The PDK used here is IHP SG13G2 with a modified .lib file: the timing, capacitance and power values were changed, while the .lef, .gds and wire RC files are unchanged. All results below are for the modified .lib, and differ from what the original PDK gives.

$ cat src/rtl/brisc_pkg.sv
// Shared fetch-side types and constants for the brisc front end.
package brisc_pkg;

    localparam int unsigned XLEN             = 32;
    localparam int unsigned WORLD_LEN        = 32;
    localparam int unsigned CACHE_LINE_LEN   = 128;
    localparam int unsigned LINE_WORDS       = CACHE_LINE_LEN / WORLD_LEN;
    localparam int unsigned LINE_OFFSET_BITS = 4;
    localparam int unsigned TAG_BITS         = XLEN - LINE_OFFSET_BITS;
    localparam int unsigned WORD_SEL_BITS    = $clog2(LINE_WORDS);

    localparam logic [XLEN-1:0] PC_BOOT   = 32'h0000_1000;
    localparam logic [XLEN-1:0] PC_EXCEPT = 32'h0000_2000;
    localparam logic [XLEN-1:0] NOP       = 32'h0000_0013;

    typedef enum logic [1:0] {
        RUN  = 2'd0,
        REQ  = 2'd1,
        WAIT = 2'd2
    } fetch_state_e;

    // IF/ID pipeline register payload
    typedef struct packed {
        logic            valid;
        logic [XLEN-1:0] instr;
        logic [XLEN-1:0] pc;
    } ifid_t;

    function automatic logic [XLEN-1:0] line_addr(input logic [XLEN-1:0] addr);
        return {addr[XLEN-1:LINE_OFFSET_BITS], LINE_OFFSET_BITS'(0)};
    endfunction

endpackage

$ cat src/rtl/fetch_line_buf.sv
// Single-line instruction buffer: one tagged 128-bit line, combinational hit and word select.
module fetch_line_buf
    import brisc_pkg::*;
(
    input  logic                      clk,
    input  logic                      reset,
    input  logic                      i_fill_valid,
    input  logic [TAG_BITS-1:0]       i_fill_tag,
    input  logic [CACHE_LINE_LEN-1:0] i_fill_data,
    input  logic [TAG_BITS-1:0]       i_pc_tag,
    input  logic [WORD_SEL_BITS-1:0]  i_word_sel,
    output logic                      o_hit_c,
    output logic [WORLD_LEN-1:0]      o_word_c
);

    logic                      r_valid;
    logic [TAG_BITS-1:0]       r_tag;
    logic [CACHE_LINE_LEN-1:0] r_data;

    // Only the valid bit needs reset; tag/data are qualified by it
    always_ff @(posedge clk) begin
        if (reset) begin
            r_valid <= 1'b0;
        end else if (i_fill_valid) begin
            r_valid <= 1'b1;
        end
    end

    always_ff @(posedge clk) begin
        if (i_fill_valid) begin
            r_tag  <= i_fill_tag;
            r_data <= i_fill_data;
        end
    end

    assign o_hit_c  = r_valid && (r_tag == i_pc_tag);
    assign o_word_c = r_data[{i_word_sel, 5'b0} +: WORLD_LEN];

endmodule

$ cat src/rtl/fetch_stage.sv
// Instruction fetch: PC sequencing, IF/ID register and line-fill handshake around one line buffer.
module fetch_stage
    import brisc_pkg::*;
#(
    parameter logic [31:0] BOOT_PC   = PC_BOOT,
    parameter logic [31:0] EXCEPT_PC = PC_EXCEPT
) (
    input  logic                      clk,
    input  logic                      reset,
    input  logic                      stall,
    input  logic                      redirect_valid,
    input  logic [XLEN-1:0]           redirect_pc,
    input  logic                      except_valid,
    output logic                      mem_req_valid,
    output logic [XLEN-1:0]           mem_req_addr,
    input  logic                      mem_req_ready,
    input  logic                      mem_resp_valid,
    input  logic [CACHE_LINE_LEN-1:0] mem_resp_data,
    output logic                      instr_valid,
    output logic [XLEN-1:0]           instr,
    output logic [XLEN-1:0]           instr_pc
);

    fetch_state_e         r_state;
    logic [XLEN-1:0]      r_pc;
    ifid_t                r_ifid;
    logic                 r_req_valid;
    logic [XLEN-1:0]      r_req_addr;

    logic                 w_hit;
    logic [WORLD_LEN-1:0] w_word;
    logic                 w_fill;
    logic                 w_unused_c;

    // A fill lands only while a response is actually expected
    assign w_fill     = (r_state == WAIT) && mem_resp_valid;
    assign w_unused_c = ^redirect_pc[1:0];

    fetch_line_buf u_line_buf (
        .clk          (clk),
        .reset        (reset),
        .i_fill_valid (w_fill),
        .i_fill_tag   (r_req_addr[XLEN-1:LINE_OFFSET_BITS]),
        .i_fill_data  (mem_resp_data),
        .i_pc_tag     (r_pc[XLEN-1:LINE_OFFSET_BITS]),
        .i_word_sel   (r_pc[LINE_OFFSET_BITS-1:2]),
        .o_hit_c      (w_hit),
        .o_word_c     (w_word)
    );

    always_ff @(posedge clk) begin
        if (reset) begin
            r_pc        <= BOOT_PC;
            r_state     <= REQ;
            r_ifid      <= '{valid: 1'b0, instr: NOP, pc: '0};
            r_req_valid <= 1'b0;
            r_req_addr  <= '0;
        end else begin
            // PC / IF/ID priority: exception, redirect, stall, hit, bubble
            if (except_valid) begin
                r_pc   <= EXCEPT_PC;
                r_ifid <= '{valid: 1'b0, instr: NOP, pc: '0};
            end else if (redirect_valid) begin
                r_pc   <= {redirect_pc[XLEN-1:2], 2'b00};
                r_ifid <= '{valid: 1'b0, instr: NOP, pc: '0};
            end else if (!stall) begin
                if (w_hit) begin
                    r_ifid <= '{valid: 1'b1, instr: w_word, pc: r_pc};
                    r_pc   <= r_pc + 32'd4;
                end else begin
                    r_ifid <= '{valid: 1'b0, instr: NOP, pc: r_pc};
                end
            end

            // Fill FSM; an in-flight request survives redirects and is re-checked on return to RUN
            case (r_state)
                RUN: begin
                    if (!except_valid && !redirect_valid && !w_hit) begin
                        r_state     <= REQ;
                        r_req_valid <= 1'b1;
                        r_req_addr  <= line_addr(r_pc);
                    end
                end
                REQ: begin
                    if (!r_req_valid) begin
                        r_req_valid <= 1'b1;
                        r_req_addr  <= line_addr(r_pc);
                    end else if (mem_req_ready) begin
                        r_req_valid <= 1'b0;
                        r_state     <= WAIT;
                    end
                end
                WAIT: begin
                    if (mem_resp_valid) begin
                        r_state <= RUN;
                    end
                end
                default: begin
                    r_state     <= RUN;
                    r_req_valid <= 1'b0;
                end
            endcase
        end
    end

    assign mem_req_valid = r_req_valid;
    assign mem_req_addr  = r_req_addr;
    assign instr_valid   = r_ifid.valid;
    assign instr         = r_ifid.instr;
    assign instr_pc      = r_ifid.pc;

endmodule

$ cat config.mk
export PLATFORM = ihp-sg13g2
export DESIGN_NAME = fetch_stage
export DESIGN_NICKNAME = d
export VERILOG_FILES = /design/src/rtl/brisc_pkg.sv /design/src/rtl/fetch_line_buf.sv /design/src/rtl/fetch_stage.sv
export SDC_FILE = /design/constraint.sdc
export NUM_CORES = 1
export LEC_CHECK = 0
export BUFFER_PORTS_ARGS = -buffer_cell sg13g2_buf_2
export CORE_UTILIZATION = 47
export DETAILED_ROUTE_END_ITERATION = 16
export LIB_FILES = /design/modified/sg13g2_stdcell_typ_1p20V_25C.lib
export PLACE_DENSITY_LB_ADDON = 0.1
export SLEW_MARGIN = 10
export SYNTH_ARGS = -nofsm -noshare
export SYNTH_HDL_FRONTEND = slang
export SYNTH_SLANG_ARGS = --single-unit
$ cat constraint.sdc
create_clock -name clk -period 1.41 [get_ports clk]
set_input_delay 0 -clock clk [delete_from_list [all_inputs] [get_ports clk]]
set_output_delay 0 -clock clk [all_outputs]
set_load 0.005 [all_outputs]
$ cat ihp-sg13g2_excerpts/config.mk
# From ihp-sg13g2/config.mk (excerpt)
# A value set with ?= is a default, which the design's own settings replace.
export DONT_USE_CELLS += \
sg13g2_lgcp_1 \
sg13g2_sighold \
sg13g2_slgcp_1 \
sg13g2_dfrbp_2
export IO_PLACER_V ?= Metal2
export IO_PLACER_H ?= Metal3
export MIN_ROUTING_LAYER    ?= Metal2
export MAX_ROUTING_LAYER    ?= Metal5
$ cat ihp-sg13g2_excerpts/tech.lef
# From ihp-sg13g2/lef/sg13g2_tech.lef (excerpt)
LAYER Metal2
  TYPE ROUTING ;
  DIRECTION VERTICAL ;
  PITCH 0.48 ;
  WIDTH 0.20 ;
END Metal2
LAYER Metal3
  TYPE ROUTING ;
  DIRECTION HORIZONTAL ;
  PITCH 0.42 ;
  WIDTH 0.20 ;
END Metal3
LAYER Metal4
  TYPE ROUTING ;
  DIRECTION VERTICAL ;
  PITCH 0.48 ;
  WIDTH 0.20 ;
END Metal4
LAYER Metal5
  TYPE ROUTING ;
  DIRECTION HORIZONTAL ;
  PITCH 0.42 ;
  WIDTH 0.20 ;
END Metal5
# From ihp-sg13g2/lef/sg13g2_stdcell.lef (excerpt)
SITE CoreSite
  CLASS CORE ;
  SIZE 0.48 BY 3.78 ;
END CoreSite
$ cat ihp-sg13g2_excerpts/setRC.tcl
# From ihp-sg13g2/setRC.tcl (excerpt)
# kohm/um and pF/um, for estimates until the routed wires are extracted.
set_layer_rc -layer Metal2 -resistance 2.53519E-03 -capacitance 1.69121E-04
set_layer_rc -layer Metal3 -resistance 1.54329E-03 -capacitance 1.82832E-04
set_layer_rc -layer Metal4 -resistance 6.31424E-04 -capacitance 1.66454E-04
set_layer_rc -layer Metal5 -resistance 6.84051E-04 -capacitance 8.57431E-05
set_wire_rc -signal -resistance 2.07259E-03 -capacitance 1.73072E-04
set_wire_rc -clock -resistance 2.48603E-03 -capacitance 1.44812E-04
$ cat ihp-sg13g2_excerpts/modified/cells.lib
/* modified .lib: these are not the original PDK's values */
/* An excerpt, not the whole library; the values are the modified ones that the flow read. Cells:
   for some kinds of gate, the type with the most instances after synthesis of run 1. It also covers
   part of the worst setup path after synthesis of run 1. Delay tables are given for some arcs of
   that path, cut to the rows and columns near its slews and loads. Of an arc's conditions, only
   those that set its delay on the path are kept. Further tables are examples, with their first few
   index points only. Other cells, attributes and tables are omitted. */
/* /design/modified/sg13g2_stdcell_typ_1p20V_25C.lib (modified) */
library (sg13g2_stdcell_typ_1p20V_25C) {
  delay_model : table_lookup;
  capacitive_load_unit (1,pf);
  leakage_power_unit : "1pW";
  time_unit : "1ns";
  voltage_unit : "1V";
  nom_voltage : 1.2;
  power_lut_template (POWER_7x7ds1) {
    variable_1 : input_transition_time;
    variable_2 : total_output_net_capacitance;
  }
  lu_table_template (TIMING_DELAY_7x7ds1) {
    variable_1 : input_net_transition;
    variable_2 : total_output_net_capacitance;
  }
  power_lut_template (passive_POWER_7x1ds1) {
    variable_1 : input_transition_time;
  }
  cell (sg13g2_a21oi_1) {
    area : 9.072;
    cell_leakage_power : 97.3055;
    pin (Y) {
      direction : "output";
      function : "!((A1*A2)+B1)";
      max_capacitance : 0.3;
      timing () {
        related_pin : "A1";
        timing_sense : negative_unate;
        timing_type : combinational;
        cell_rise (TIMING_DELAY_7x7ds1) {
          index_1 ("0.0186, 0.0966");
          index_2 ("0.001, 0.0234");
          values ( \
            "0.0258006, 0.0982867", \
            "0.0399563, 0.116139" \
          );
        }
      }
    }
    pin (A1) {
      direction : "input";
      capacitance : 0.00283308;
    }
    pin (A2) {
      direction : "input";
      capacitance : 0.00286652;
    }
    pin (B1) {
      direction : "input";
      capacitance : 0.00270559;
    }
  }
  cell (sg13g2_and4_1) {
    area : 14.5152;
    cell_leakage_power : 177.734;
    pin (X) {
      direction : "output";
      function : "(A*B*C*D)";
      max_capacitance : 0.3;
      timing () {
        related_pin : "C";
        timing_sense : positive_unate;
        timing_type : combinational;
        cell_fall (TIMING_DELAY_7x7ds1) {
          index_1 ("0.0186, 0.0966");
          index_2 ("0.001, 0.0234, 0.039");
          values ( \
            "0.0474415, 0.0855394, 0.108423", \
            "0.0726187, 0.111217, 0.134184" \
          );
        }
      }
    }
    pin (A) {
      direction : "input";
      capacitance : 0.00291482;
    }
    pin (B) {
      direction : "input";
      capacitance : 0.00306982;
    }
    pin (C) {
      direction : "input";
      capacitance : 0.00306416;
    }
    pin (D) {
      direction : "input";
      capacitance : 0.00307395;
    }
  }
  cell (sg13g2_buf_1) {
    area : 7.2576;
    cell_leakage_power : 132.38;
    pin (X) {
      direction : "output";
      function : "A";
      max_capacitance : 0.3;
    }
    pin (A) {
      direction : "input";
      capacitance : 0.00233129;
    }
  }
  cell (sg13g2_buf_2) {
    area : 9.072;
    pin (X) {
      direction : "output";
      function : "A";
      max_capacitance : 0.6;
      timing () {
        related_pin : "A";
        timing_sense : positive_unate;
        timing_type : combinational;
        cell_fall (TIMING_DELAY_7x7ds1) {
          index_1 ("0.0186, 0.0966");
          index_2 ("0.001, 0.0468, 0.078");
          values ( \
            "0.0335762, 0.0674124, 0.0867383", \
            "0.0535308, 0.088082, 0.107455" \
          );
        }
      }
    }
    pin (A) {
      direction : "input";
      capacitance : 0.00269784;
    }
  }
  cell (sg13g2_dfrbpq_1) {
    area : 48.9888;
    cell_leakage_power : 821.931;
    pin (Q) {
      direction : "output";
      function : "IQ";
      max_capacitance : 0.3;
      timing () {
        related_pin : "CLK";
        timing_sense : non_unate;
        timing_type : rising_edge;
        cell_fall (TIMING_DELAY_7x7ds1) {
          index_1 ("0.0186, 0.0966");
          index_2 ("0.001, 0.0234");
          values ( \
            "0.0879424, 0.119197", \
            "0.10938, 0.140706" \
          );
        }
      }
    }
    pin (CLK) {
      direction : "input";
      capacitance : 0.00288047;
      internal_power () {
        rise_power (passive_POWER_7x1ds1) {
          index_1 ("0.0186, 0.0966");
          values ( \
            "0.0152446, 0.0147115" \
          );
        }
      }
    }
    pin (D) {
      direction : "input";
      capacitance : 0.0014764;
    }
    pin (RESET_B) {
      direction : "input";
      capacitance : 0.00529013;
    }
    ff (IQ,IQN) {
      clear : "RESET_B'";
      clocked_on : "CLK";
      next_state : "D";
    }
  }
  cell (sg13g2_inv_1) {
    area : 5.4432;
    cell_leakage_power : 66.1534;
    pin (Y) {
      direction : "output";
      function : "!(A)";
      max_capacitance : 0.3;
      timing () {
        related_pin : "A";
        timing_sense : negative_unate;
        timing_type : combinational;
        cell_rise (TIMING_DELAY_7x7ds1) {
          index_1 ("0.0186, 0.0966, 0.174");
          index_2 ("0.001, 0.0234");
          values ( \
            "0.0154235, 0.0636727", \
            "0.0298751, 0.0955342", \
            "0.0370945, 0.120773" \
          );
        }
      }
    }
    pin (A) {
      direction : "input";
      capacitance : 0.00306817;
    }
  }
  cell (sg13g2_mux2_1) {
    area : 18.144;
    cell_leakage_power : 258.656;
    pin (X) {
      direction : "output";
      function : "(!S*A0)+(S*A1)";
      max_capacitance : 0.3;
      timing () {
        related_pin : "A0";
        timing_sense : positive_unate;
        timing_type : combinational;
        cell_rise (TIMING_DELAY_7x7ds1) {
          index_1 ("0.0186, 0.0966, 0.174");
          index_2 ("0.001, 0.0234");
          values ( \
            "0.0474351, 0.0898365", \
            "0.068758, 0.111359", \
            "0.083268, 0.126405" \
          );
        }
      }
      internal_power () {
        related_pin : "S";
        rise_power (POWER_7x7ds1) {
          index_1 ("0.0186, 0.0966");
          index_2 ("0.001, 0.0234, 0.039");
          values ( \
            "0.0147044, 0.0153209, 0.0153655", \
            "0.0145564, 0.0151417, 0.0152363" \
          );
        }
      }
    }
    pin (A0) {
      direction : "input";
      capacitance : 0.00286397;
    }
    pin (A1) {
      direction : "input";
      capacitance : 0.00297115;
    }
    pin (S) {
      direction : "input";
      capacitance : 0.00520182;
    }
  }
  cell (sg13g2_nand2_1) {
    area : 7.2576;
    cell_leakage_power : 112.119;
    pin (Y) {
      direction : "output";
      function : "!(A*B)";
      max_capacitance : 0.3;
    }
    pin (A) {
      direction : "input";
      capacitance : 0.00251076;
    }
    pin (B) {
      direction : "input";
      capacitance : 0.00259096;
    }
  }
  cell (sg13g2_nand4_1) {
    area : 10.8864;
    pin (Y) {
      direction : "output";
      function : "!(A*B*C*D)";
      max_capacitance : 0.3;
      timing () {
        related_pin : "D";
        timing_sense : negative_unate;
        timing_type : combinational;
        cell_fall (TIMING_DELAY_7x7ds1) {
          index_1 ("0.0186, 0.0966, 0.174, 0.3294");
          index_2 ("0.001, 0.0234");
          values ( \
            "0.0638764, 0.200885", \
            "0.0837714, 0.223288", \
            "0.097405, 0.241346", \
            "0.117417, 0.272592" \
          );
        }
      }
    }
    pin (A) {
      direction : "input";
      capacitance : 0.0024978;
    }
    pin (B) {
      direction : "input";
      capacitance : 0.002619;
    }
    pin (C) {
      direction : "input";
      capacitance : 0.00263529;
    }
    pin (D) {
      direction : "input";
      capacitance : 0.00260943;
    }
  }
  cell (sg13g2_nor2_1) {
    area : 7.2576;
    cell_leakage_power : 70.485;
    pin (Y) {
      direction : "output";
      function : "!(A+B)";
      max_capacitance : 0.3;
      internal_power () {
        related_pin : "B";
        rise_power (POWER_7x7ds1) {
          index_1 ("0.0186, 0.0966");
          index_2 ("0.001, 0.0234, 0.039");
          values ( \
            "0.00264085, 0.00313479, 0.00313775", \
            "0.00254223, 0.00283533, 0.00287733" \
          );
        }
      }
    }
    pin (A) {
      direction : "input";
      capacitance : 0.00270621;
    }
    pin (B) {
      direction : "input";
      capacitance : 0.00259796;
    }
  }
  cell (sg13g2_nor4_1) {
    area : 10.8864;
    pin (Y) {
      direction : "output";
      function : "!(A+B+C+D)";
      max_capacitance : 0.3;
      timing () {
        related_pin : "A";
        timing_sense : negative_unate;
        timing_type : combinational;
        cell_rise (TIMING_DELAY_7x7ds1) {
          index_1 ("0.0186, 0.0966");
          index_2 ("0.001, 0.0234");
          values ( \
            "0.11587, 0.382602", \
            "0.141161, 0.408673" \
          );
        }
      }
    }
    pin (A) {
      direction : "input";
      capacitance : 0.00265821;
    }
    pin (B) {
      direction : "input";
      capacitance : 0.00267267;
    }
    pin (C) {
      direction : "input";
      capacitance : 0.00264537;
    }
    pin (D) {
      direction : "input";
      capacitance : 0.00252101;
    }
  }
  cell (sg13g2_o21ai_1) {
    area : 9.072;
    cell_leakage_power : 164.632;
    pin (Y) {
      direction : "output";
      function : "!((A1+A2)*B1)";
      max_capacitance : 0.3;
      timing () {
        related_pin : "A1";
        timing_sense : negative_unate;
        timing_type : combinational;
        cell_rise (TIMING_DELAY_7x7ds1) {
          index_1 ("0.0186, 0.0966");
          index_2 ("0.001, 0.0234");
          values ( \
            "0.0401049, 0.134176", \
            "0.057209, 0.153619" \
          );
        }
      }
    }
    pin (A1) {
      direction : "input";
      capacitance : 0.00330412;
    }
    pin (A2) {
      direction : "input";
      capacitance : 0.00327379;
    }
    pin (B1) {
      direction : "input";
      capacitance : 0.00314544;
    }
  }
  cell (sg13g2_or4_1) {
    area : 14.5152;
    cell_leakage_power : 151.413;
    pin (X) {
      direction : "output";
      function : "(A+B+C+D)";
      max_capacitance : 0.3;
      timing () {
        related_pin : "C";
        timing_sense : positive_unate;
        timing_type : combinational;
        cell_fall (TIMING_DELAY_7x7ds1) {
          index_1 ("0.0186, 0.0966, 0.174");
          index_2 ("0.001, 0.0234, 0.039");
          values ( \
            "0.144627, 0.220003, 0.256365", \
            "0.166923, 0.242854, 0.279068", \
            "0.185511, 0.262186, 0.298444" \
          );
        }
      }
    }
    pin (A) {
      direction : "input";
      capacitance : 0.00222555;
    }
    pin (B) {
      direction : "input";
      capacitance : 0.00214755;
    }
    pin (C) {
      direction : "input";
      capacitance : 0.00211938;
    }
    pin (D) {
      direction : "input";
      capacitance : 0.00204877;
    }
  }
  cell (sg13g2_tiehi) {
    area : 7.2576;
    cell_leakage_power : 49.3562;
    pin (L_HI) {
      direction : "output";
      function : "1";
    }
  }
  cell (sg13g2_xnor2_1) {
    area : 14.5152;
    cell_leakage_power : 260.988;
    pin (Y) {
      direction : "output";
      function : "!(A^B)";
      max_capacitance : 0.3;
    }
    pin (A) {
      direction : "input";
      capacitance : 0.00539692;
    }
    pin (B) {
      direction : "input";
      capacitance : 0.00488478;
    }
  }
  cell (sg13g2_xor2_1) {
    area : 14.5152;
    pin (X) {
      direction : "output";
      function : "(A^B)";
      max_capacitance : 0.3;
      timing () {
        related_pin : "A";
        timing_sense : positive_unate;
        timing_type : combinational;
        when : "!B";
        cell_fall (TIMING_DELAY_7x7ds1) {
          index_1 ("0.0186, 0.0966, 0.174");
          index_2 ("0.001, 0.0234, 0.039");
          values ( \
            "0.0788912, 0.134271, 0.166144", \
            "0.104924, 0.161216, 0.193247", \
            "0.122421, 0.180273, 0.212524" \
          );
        }
      }
    }
    pin (A) {
      direction : "input";
      capacitance : 0.00551546;
    }
    pin (B) {
      direction : "input";
      capacitance : 0.00493019;
    }
  }
}
The following results are with the modified .lib, not the original.
# Word-level counts from Yosys, hierarchy flattened

Cells that the tools add are included.

Logic and storage cells: 62
Output and inout bits: 98
Register bits: 289
Bits of input ports: 167

Muxes and demuxes: 17
Shifts and indexed selects: 1
Bitwise logic cells: 2
Reductions and logical operators: 19
Eq/ne operators: 10
Add/subtract/negate cells: 1

Operators with widths:

| kind                                                   | number |
|---|---|
| two-way mux 32 bit                                     | 5 |
| indexed part select 128 x 8 -> 32 bit                  | 1 |
| two-way mux 65 bit                                     | 1 |
| one-hot mux 32 bit (2 select lines)                    | 1 |
| adder 32 x 3 -> 32 bit (second input constant)         | 1 |
| equality test 28 bit                                   | 1 |
| two-way mux 14 bit                                     | 1 |
| inequality test 2 bit (second input constant)          | 5 |
| two-way mux 2 bit                                      | 4 |
| AND reduction 2 bit                                    | 4 |
| one-hot mux 2 bit (3 select lines)                     | 1 |
| logical AND 1 bit                                      | 4 |
| AND reduction 4 bit                                    | 1 |
| nonzero test 2 bit                                     | 2 |
| zero test 1 bit                                        | 3 |
| two-way mux 1 bit                                      | 3 |
| inequality test 3 x 1 -> 1 bit (second input constant) | 1 |
| one-hot mux 1 bit (3 select lines)                     | 1 |
| AND reduction 3 bit                                    | 1 |
| nonzero test 3 bit                                     | 1 |
| OR reduction 3 bit                                     | 1 |
| equality test 2 x 1 -> 1 bit (second input constant)   | 1 |
| equality test 2 bit (second input constant)            | 1 |
| zero test 2 bit                                        | 1 |
| 3 further kinds                                        | 4 |

# Logic depth before layout (Yosys ltp)

Gate-level depths: netlist of run 1.

Depth in word-level cells: 6
Depth in mapped cells: 11
Depth with buffers taken out: 6

# Cells and area by module

A second synthesis of run 1 with hierarchy kept.

Cells, all modules: 1052
Area, all modules: 23130.6 sq um

Modules (own cells, without submodules):

| module         | times used | area an instance (sq um) | seq. area each (sq um) | cells each |
|---|---|---|---|---|
| fetch_line_buf | 1          | 12503.0                  | 7691.2                 | 422 |
| fetch_stage    | 1          | 10627.6                  | 6074.6                 | 630 |

# Least setup slack after synthesis of run 1

Ideal clock, no wire load.

Path type: register to register
Start: register r_pc[13]
End: register r_pc[19]
Setup time: 0.066 ns
Path slack: 0.451 ns
Required time: 1.344 ns
Cell stages (with the launch flop): 11
Path buffers: 4
Period minus slack after synthesis: 0.959 ns
Arrival time: 0.894 ns
Cell sequence: dfrbpq_1 -> buf_4 -> xor2_1 -> nor4_1 -> nand4_1 -> buf_2 -> or2_1 -> buf_2 -> buf_4 -> or4_1 -> and4_1

Word-level cells in the longest chain between the ends: 4
Elaborated cells on any way between the ends: 8
Those cells by class: add/sub (1); eq/ne (1); mux (3); reduce/logical (3)

RTL lines:

| item                                                           | line                                    | text |
|---|---|---|
| start, declared                                                | fetch_stage.sv:25                       | `logic [XLEN-1:0] r_pc;` |
| start signal, assigned                                         | fetch_stage.sv:64                       | `r_pc <= {redirect_pc[XLEN-1:2], 2'b00};` |
| start signal, assigned                                         | fetch_stage.sv:69                       | `r_pc <= r_pc + 32'd4;` |
| adder 32 x 3 -> 32 bit or equality test 28 bit (tied branches) | fetch_stage.sv:69, fetch_line_buf.sv:36 |  |
| two-way mux 32 bit or logical AND 1 bit (tied branches)        | fetch_stage.sv:67, fetch_line_buf.sv:36 |  |
| two-way mux 32 bit or nonzero test 2 bit (tied branches)       | -                                       |  |
| two-way mux 32 bit or AND reduction 2 bit (tied branches)      | -                                       |  |

Parallel ways exist; a longest one is shown, timed or not. The select of a mux whose other input is x is not followed.
A chain may end at the register's enable or synchronous reset.

# Worst setup path in the final report of run 1

Start: register u_line_buf.r_tag[17]
End: register r_pc[10]

Word-level cells in the longest chain between the ends: 4

RTL lines:

| item                          | line                 | text |
|---|---|---|
| start, declared               | fetch_line_buf.sv:17 | `logic [TAG_BITS-1:0] r_tag;` |
| start signal, assigned        | fetch_line_buf.sv:31 | `r_tag <= i_fill_tag;` |
| equality test 28 bit          | fetch_line_buf.sv:36 | `assign o_hit_c = r_valid && (r_tag == i_pc_tag);` |
| logical AND 1 bit             | fetch_line_buf.sv:36 |  |
| nonzero test 2 bit (no line)  | -                    |  |
| AND reduction 2 bit (no line) | -                    |  |

Every way passes these cells.

# Use of the excerpt's cells after synthesis of run 1

Instances and area:

| cell                          | number | total area (sq um) |
|---|---|---|
| dfrbpq_1                      | 281    | 13765.9 |
| mux2_1                        | 187    | 3392.9 |
| nor2_1                        | 105    | 762.0 |
| buf_1                         | 74     | 537.1 |
| a21oi_1                       | 52     | 471.7 |
| o21ai_1                       | 30     | 272.2 |
| xnor2_1                       | 24     | 348.4 |
| inv_1                         | 21     | 114.3 |
| nand2_1                       | 20     | 145.2 |
| and4_1                        | 19     | 275.8 |
| xor2_1                        | 16     | 232.2 |
| nand4_1                       | 16     | 174.2 |
| buf_2                         | 11     | 99.8 |
| or4_1                         | 8      | 116.1 |
| nor4_1                        | 7      | 76.2 |
| tiehi                         | 1      | 7.3 |
| types not in the excerpt (18) | 222    | 3380.9 |
| total                         | 1094   | 24172.1 |

# Slew, load and delay along the worst setup path after synthesis of run 1

Ideal clock, no wire load.

Path type: register to register
Launch clock arrival: 0.0000 ns

Arcs:

| cell     | timing arc | transitions | input transition (ns) | load capacitance (pF) | arc delay (ns) |
|---|---|---|---|---|---|
| dfrbpq_1 | CLK->Q     | rise->fall  | 0.0000                | 0.0036                | 0.0865 |
| buf_4    | A->X       | fall->fall  | 0.0126                | 0.0227                | 0.0410 |
| xor2_1   | A->X       | fall->fall  | 0.0176                | 0.0052                | 0.0889 |
| nor4_1   | A->Y       | fall->rise  | 0.0467                | 0.0027                | 0.1454 |
| nand4_1  | D->Y       | rise->fall  | 0.1111                | 0.0026                | 0.0967 |
| buf_2    | A->X       | fall->fall  | 0.0622                | 0.0151                | 0.0553 |
| or2_1    | A->X       | fall->fall  | 0.0205                | 0.0026                | 0.0855 |
| buf_2    | A->X       | fall->fall  | 0.0236                | 0.0128                | 0.0436 |
| buf_4    | A->X       | fall->fall  | 0.0182                | 0.0288                | 0.0448 |
| or4_1    | C->X       | fall->fall  | 0.0201                | 0.0030                | 0.1518 |
| and4_1   | C->X       | fall->fall  | 0.0367                | 0.0015                | 0.0541 |

Arrival time: 0.8937 ns
Required time: 1.3443 ns
Path slack: 0.4506 ns

The following results are with the modified .lib, not the original.
==> impl_metrics.tcl, run 1 <==
set metrics [dict create \
    critPathLaunchType "register" \
    drv_fanout 0 \
    antenna_found_initial 0 \
    grt_max_degree 9 \
    tns_ns 0 \
    setup_viol 0 \
    postLayoutCellArea_um2 33300 \
    ys_types 34 \
    grt_pass1_wl_mm 80.7 \
    wl_per_cell_um 29.2 \
    synthTopCellsByCount "281 x dfrbpq_1, 187 x mux2_1, 105 x nor2_1" \
    end_kind "register" \
    cts_tree "built" \
    diodes 0 \
    grtUsageTotal_pct 10.3 \
    fmax_mhz 770 \
    gr-total-overflow 0 \
    nets 2039 \
    syn_inst 1094 \
    core_area_um2 50400 \
    ys_seq_area_share_pct 56.9 \
    cp.required_ns 1.50 \
    synth_top_area_cell "dfrbpq_1" \
    worst_pin_slew_ns 0.376 \
    ios 265 \
    clk_latency_ns 0.16 \
    die_area_um2 68500 \
    cts.sinks 281 \
    cts-resized-gates 0 \
    drt_drc_violations_left 0 \
    grt_pass1_vias 10823 \
    synthTopCellsByArea "dfrbpq_1 57%, mux2_1 14%, mux4_1 5.0%, nor2_1 3.2%, nor2b_1 2.5%" \
    h-tree-depth 3 \
    vias_per_cell 5.43 \
    status "complete, no violations" \
    hold_viol 0 \
    synth_most_common_cell "dfrbpq_1" \
    leakage_nw 1320 \
    syn_avg_cell_area_um2 22.1 \
    drt_iter0_drc 521 \
    die_x_um 262 \
    yosysWarnings 1 \
    slew_viol_final 0 \
    start_util_pct 47.9 \
    critPathArrivalTime_ns 1.39 \
    post_dp_cell_area_um2 28600 \
    fin_crit_ns 1.30 \
    place_hpwl_mm 41.9 \
    syn_area_um2 24200 \
    tap_cells 0 \
    cts_buffers 45 \
    clk_path_buf_depth 3 \
    port-buffer-count 256 \
    hp-class "primary input to register" \
    drt_first_pass_iters 5 \
    slew-limit-headroom_pct 85.0 \
    synth_seq_cells 281 \
    worstPathMaxFanout 8 \
    synthDominantCellAreaShare_pct 56.9 \
    areaGrowthSynthToFinish_pct 37.7 \
    place_inst 1663 \
    die_h_um 262 \
    cts-root-buf "buf_8" \
    clk_pin_slew_worst_paths_ns 0.01 \
    vias 10181 \
    finalNonFillerCells 1876 \
    routed_wl_mm 54.8 \
    rsz0062_at_grt "false" \
    fin_crit_sh_pct 92.0 \
    synth_flop_cell "dfrbpq_1" \
    antenna_left 0 \
    row_count 59 \
    utilization_pct 66.0 \
    skew_ns 0.00508 \
    drive_gt1_share_pct 17.5 \
    p_per_area_nw_per_um2 871 \
    vdd_ir_drop_max_v 0.0163 \
    max-cap-violations 0 \
    timing_worst_setup_path_type "register to register" \
    place.gp.congestion 0.572 \
]
-- area by class of cell --
| class | instances | area [µm²] |
|---|---|---|
| Fill cell | 2302 | 17100 |
| Sequential cell | 281 | 13800 |
| Multi-Input combinational cell | 686 | 9290 |
| Timing Repair Buffer | 550 | 5960 |
| Tie cell | 287 | 2080 |
| Clock buffer | 50 | 2070 |
| Inverter | 21 | 114 |
| Clock inverter | 1 | 5.44 |
-- report_power, final --
part / internal [mW] / total [mW] / switching, mW
logic: 1.84 / 2.49 / 0.653
registers: 16.7 / 17.0 / 0.346
clock network: 7.06 / 9.49 / 2.42
-- registers in the layout, summed over array words and instances, names as in the netlist --
name	flops
r_pc	30
u_line_buf.r_valid	1
instr	32
r_state	2
mem_req_valid	1
u_line_buf.r_tag	28
mem_req_addr	28
instr_pc	30
instr_valid	1
u_line_buf.r_data	128
-- worst max-delay path, cell delays in order (launching register included) --
cell and delay (ns):
dfrbpq_1 0.11, xor2_1 0.10, nor4_1 0.17, nand4_1 0.17, buf_1 0.09, buf_1 0.10, nor3_2 0.12, nand3_1 0.09
a221oi_1 0.07, dlygate4sd3_1 0.20
-- cells in the final DEF (no fill, tap or decap), types with 4 or more instances in the layout --
| master | count |
|---|---|
| tielo | 6 |
| a22oi_1 | 31 |
| xor2_1 | 16 |
| buf_1 | 124 |
| nor3_2 | 4 |
| buf_8 | 9 |
| mux4_1 | 32 |
| nor3_1 | 15 |
| nand3_1 | 15 |
| nor4_1 | 7 |
| and3_1 | 5 |
| dlygate4sd3_1 | 162 |
| inv_1 | 22 |
| nand2b_1 | 8 |
| a21oi_1 | 52 |
| or4_1 | 8 |
| dfrbpq_1 | 281 |
| or2_1 | 6 |
| tiehi | 281 |
| nand4_1 | 16 |
| buf_4 | 4 |
| nor2_1 | 105 |
| buf_2 | 260 |
| mux2_1 | 187 |
| o21ai_1 | 30 |
| buf_16 | 41 |
| and4_1 | 19 |
| nor2b_1 | 66 |
| xnor2_1 | 24 |
| nor4_2 | 10 |
| nand2_1 | 20 |
-- metrics by stage --
stage | setup slack [ns] | hold WS [ns] | total power [mW]
floorplan | 0.451 | 0.0629 | 18.6
global placement | 0.217 | 0.108 | 19.1
detailed placement | 0.226 | 0.109 | 19.2
CTS | 0.121 | 0.00347 | 29.1
global route | 0.00528 | 0.0108 | 29.6
finish | 0.112 | 0.0186 | 29.0
-- repair_timing --
action,4_1_cts,5_1_grt
hold endpoints to repair,162,0
hold buffers,162,0
setup buffers,0,0
-- kinds of logic after synthesis --
kind of cell / count (synthesis) / share of synthesized area, %
AO/OA/AOI/OAI: 116 / 4.65
XOR/XNOR: 40 / 2.40
buffers and inverters: 125 / 4.56
flip-flops: 281 / 56.9
multiplexers: 219 / 19.1
other: 2 / 0.0600
AND/OR/NAND/NOR: 311 / 12.3
-- layer usage --
layer / wire length [µm] / global-route usage, % / vias to the layer above
Metal5: 0 / 0 / -
Metal1: - / - / 5396
Metal3: 22300 / 15.3 / 206
Metal4: 1570 / 0.214 / 0
Metal2: 31000 / 27.0 / 4579
-- worst paths after layout --
check                            start           to  slack, ns  depth (start not counted)
setup / recovery  u_line_buf.r_tag[17]     r_pc[10]       0.11                          9
hold / removal            except_valid     r_pc[12]       0.02                          4
setup reg to reg  u_line_buf.r_tag[17]     r_pc[10]       0.11                          9
hold reg to reg            instr_pc[3]  instr_pc[3]       0.17                          2
No activity file was read; power rests on OpenSTA's default activity.
==> run 2, diff against run 1 <==
clock period = 1.3 ns   (was 1.41 ns; I/O delays follow)
The following results are with the modified .lib, not the original.
==> impl_metrics.tcl, run 2 (synthesized netlist as in run 1, its figures left out) <==
set metrics [dict create \
    grt_max_degree 9 \
    place_inst 1661 \
    nets 2033 \
    cts.sinks 281 \
    antenna_left 0 \
    critPathLaunchType "register" \
    tns_ns 0 \
    clk_path_buf_depth 3 \
    cp.required_ns 1.39 \
    grt_pass1_wl_mm 80.2 \
    ios 265 \
    vdd_ir_drop_max_v 0.0120 \
    drt_first_pass_iters 5 \
    diodes 0 \
    routed_wl_mm 54.2 \
    fin_crit_ns 1.19 \
    grtUsageTotal_pct 10.2 \
    slew_viol_final 0 \
    rsz0062_at_grt "false" \
    status "complete, no violations" \
    core_area_um2 50400 \
    antenna_found_initial 0 \
    hp-class "primary input to register" \
    start_util_pct 47.9 \
    fillers 2308 \
    drive_gt1_share_pct 17.9 \
    largest_register_ffs 128 \
    p_per_area_nw_per_um2 947 \
    worstPathMaxFanout 6 \
    top_register "u_line_buf.r_data" \
    vias 10195 \
    row_count 59 \
    wl_per_cell_um 29.0 \
    finalNonFillerCells 1870 \
    setup_viol 0 \
    fmax_mhz 838 \
    grt_pass1_vias 10736 \
    timing_worst_setup_path_type "register to register" \
    die_x_um 262 \
    gr-total-overflow 0 \
    critPathArrivalTime_ns 1.28 \
    die_area_um2 68500 \
    clk_latency_ns 0.16 \
    cts_buffers 45 \
    skew_ns 0.00635 \
    place.gp.congestion 0.557 \
    hold_viol 0 \
    tap_cells 0 \
    drt_drc_violations_left 0 \
    areaGrowthSynthToFinish_pct 37.5 \
    cts_tree "built" \
    holdWs_ns 0.0120 \
    die_h_um 262 \
    port-buffer-count 256 \
    end_kind "register" \
    place_hpwl_mm 41.9 \
    drv_fanout 0 \
    leakage_nw 1320 \
    cts_setup_buffers 0 \
    worst_pin_slew_ns 0.292 \
    final_cell_mix "281 x dfrbpq_1, 281 x tiehi, 266 x buf_2" \
    slew-limit-headroom_pct 88.3 \
    max-cap-violations 0 \
    finalPower_mw 31.5 \
    clk_pin_slew_worst_paths_ns 0.01 \
    vias_per_cell 5.45 \
    drt_iter0_drc 474 \
    fin_crit_sh_pct 91.8 \
    cts-root-buf "buf_8" \
    h-tree-depth 3 \
]
[run 2: layer usage]
metal / track usage, % / vias up / routed length [µm]
Metal1: - / 5383 / -
Metal2: 26.9 / 4648 / 30600
Metal3: 15.0 / 164 / 22300
Metal4: 0.0503 / 0 / 1340
Metal5: 0 / - / 0
[run 2: path summary, 6_finish.rpt]
path | startpoint | end | slack (ns) | cells after the start
setup / recovery | r_pc[8] | r_pc[30] | 0.11 | 6
hold reg to reg | instr_pc[3] | instr_pc[3] | 0.17 | 2
hold / removal | redirect_pc[2] | r_pc[2] | 0.01 | 3
setup reg to reg | r_pc[8] | r_pc[30] | 0.11 | 6
[run 2: worst max-delay path, cell delays in order, from the launching register on]
cell      delay (ns)
dfrbpq_1        0.15
nand3_1         0.18
nor3_2          0.19
nand4_1         0.18
nor4_2          0.24
mux2_1          0.13
nor2_1          0.05
[run 2: power by group]
part           switching (mW)  total, mW  internal (mW)
combinational           0.702       2.68           1.98
clock                    2.65       10.3           7.66
sequential              0.380       18.5           18.1
total                    3.73       31.5           27.7
[run 2: area by class of cell]
type                            instances  area [µm²]  area share, %
Clock buffer                           50        2070           6.24
Clock inverter                          1        5.44         0.0164
Inverter                               21         114          0.344
Multi-Input combinational cell        686        9300           28.0
Sequential cell                       281       13800           41.4
Tie cell                              287        2080           6.27
Timing Repair Buffer                  544        5890           17.7
[run 2: repair_timing]
| action | 4_1_cts | 5_1_grt |
|---|---|---|
| gates resized for setup | 0 | 1 |
| hold buffers | 158 | 0 |
| hold endpoints to repair | 158 | 0 |
| setup endpoints to repair | 0 | 3 |
[run 2: per-stage QoR]
step / setup WS [ns] / cell area (µm²) / utilization [%]
2_1_floorplan: 0.341 / 26200 / -
3_3_place_gp: 0.154 / 28600 / 56.6
3_5_place_dp: 0.121 / 28600 / 56.6
4_1_cts: 0.113 / 33200 / 65.9
5_1_grt: 0.0252 / 33200 / 65.9
6_report: 0.107 / 33200 / 65.9
==> run 3, diff against run 2 <==
ABC_CLOCK_PERIOD_IN_PS = 1200   (was not set)
clock period = 1.2 ns   (was 1.3 ns; I/O delays follow)
The following results are with the modified .lib, not the original.
==> impl_metrics.tcl, run 3 (synthesized netlist as in run 1, its figures left out) <==
set metrics [dict create \
    status "complete, no violations" \
    drt_first_pass_iters 4 \
    areaGrowthSynthToFinish_pct 38.1 \
    leakage_nw 1320 \
    cp.required_ns 1.29 \
    drive_gt1_share_pct 17.8 \
    dp_slack_ns 0.118 \
    place_hpwl_mm 41.7 \
    place.gp.congestion 0.561 \
    critPathArrivalTime_ns 1.18 \
    antenna_left 0 \
    nets 2045 \
    cts_buffers 45 \
    port-buffer-count 256 \
    row_count 59 \
    h-tree-depth 3 \
    routed-wl-metal4_mm 1.69 \
    end_kind "register" \
    setup_viol 0 \
    worst_pin_slew_ns 0.238 \
    worstPathMaxFanout 8 \
    clk_path_buf_depth 3 \
    cts_tree "built" \
    hp-class "primary input to register" \
    fin_crit_ns 1.09 \
    die_area_um2 68500 \
    tap_cells 0 \
    skew_ns 0.00663 \
    diodes 0 \
    wl_per_cell_um 29.2 \
    timing_worst_setup_path_type "register to register" \
    p_per_area_nw_per_um2 1020 \
    fin_crit_sh_pct 91.1 \
    clk_latency_ns 0.16 \
    drt_drc_violations_left 0 \
    gr-total-overflow 0 \
    top_register "u_line_buf.r_data" \
    die_x_um 262 \
    grt_pass1_vias 10711 \
    rsz0062_at_grt "false" \
    hold_viol 0 \
    routed_wl_mm 54.9 \
    cts-root-buf "buf_8" \
    die_h_um 262 \
    slew-limit-headroom_pct 90.5 \
    final_cell_mix "281 x dfrbpq_1, 281 x tiehi, 265 x buf_2" \
    fin_ws_ns 0.107 \
    critPathLaunchType "register" \
    max-cap-violations 0 \
    antenna_found_initial 0 \
    clk_pin_slew_worst_paths_ns 0.01 \
    drt_iter0_drc 525 \
    drv_fanout 0 \
    grtUsageTotal_pct 10.3 \
    core_area_um2 50400 \
    grt_max_degree 9 \
    ios 265 \
    wl_metal2_mm 31.6 \
    start_util_pct 47.9 \
    slew_viol_final 0 \
    largest_register_ffs 128 \
    vias_per_cell 5.41 \
    tns_ns 0 \
    fmax_mhz 915 \
    wl_metal3_mm 21.6 \
    fillers 2312 \
    cts.sinks 281 \
    holdWs_ns 0.0364 \
    vdd_ir_drop_max_v 0.0215 \
    grt_pass1_wl_mm 81.1 \
    vias 10176 \
]
-- run 3: changes by cell type in the layout (fill, tap and decap cells not counted) --
| cell | previous run | this run |
|---|---|---|
| buf_1 | 117 | 125 |
| buf_2 | 266 | 265 |
| buf_4 | 3 | 2 |
| buf_8 | 9 | 13 |
| dlygate4sd3_1 | 158 | 160 |
| nor4_1 | 6 | 7 |
| nor4_2 | 11 | 10 |
-- run 3: layer usage --
metal | up-vias | GRT usage (%) | share of wire [%]
Metal5 | - | 0 | 0.0055
Metal4 | 4 | 0.478 | 3.1
Metal3 | 176 | 14.6 | 39
Metal2 | 4593 | 27.7 | 58
Metal1 | 5403 | - | -
-- run 3: final timing paths --
path,from,to,slack (ns),depth (start not counted)
max,r_pc[24],r_pc[15],0.11,8
min,reset,r_pc[13],0.04,3
max reg2reg,r_pc[24],r_pc[15],0.11,8
min reg2reg,instr_pc[6],instr_pc[6],0.17,2
-- run 3: layout make-up --
cell class | count | area [µm²] | area share [%]
flip-flops and latches | 281 | 13800 | 41.2
multi-input cells | 686 | 9290 | 27.8
repair buffers | 556 | 6050 | 18.1
tie cells | 287 | 2080 | 6.24
clock buffers | 50 | 2070 | 6.21
inverters | 21 | 114 | 0.342
clock inverters | 1 | 5.44 | 0.0163
-- run 3: what timing repair did --
| item | in CTS | in global routing |
|---|---|---|
| endpoints found under the hold margin | 160 | 0 |
| setup buffers | 0 | 0 |
| hold buffers | 160 | 0 |
| resized for setup | 0 | 0 |
-- run 3: power breakdown --
group          total [mW]  internal, mW  switching, mW
Sequential           20.0          19.6          0.401
Clock                11.2          8.30           2.87
Combinational        2.98          2.20          0.775
-- run 3: per-stage QoR --
step           area [µm²]  util, %  cells  power (mW)
2_1_floorplan       26200        -   1379        21.8
3_3_place_gp        28700     56.9   1671        22.5
3_5_place_dp        28700     56.9   1671        22.6
4_1_cts             33400     66.2   1882        34.2
5_1_grt             33400     66.2   1882        34.8
6_report            33400     66.2   1882        34.1
-- run 3: worst max-delay path, stage by stage (launching register included) --
cell and delay [ns]:
dfrbpq_1 0.11, xor2_1 0.11, nor4_2 0.19, nand4_1 0.11, buf_2 0.08, buf_1 0.09, nor4_2 0.18, xnor2_1 0.12
a21oi_1 0.05
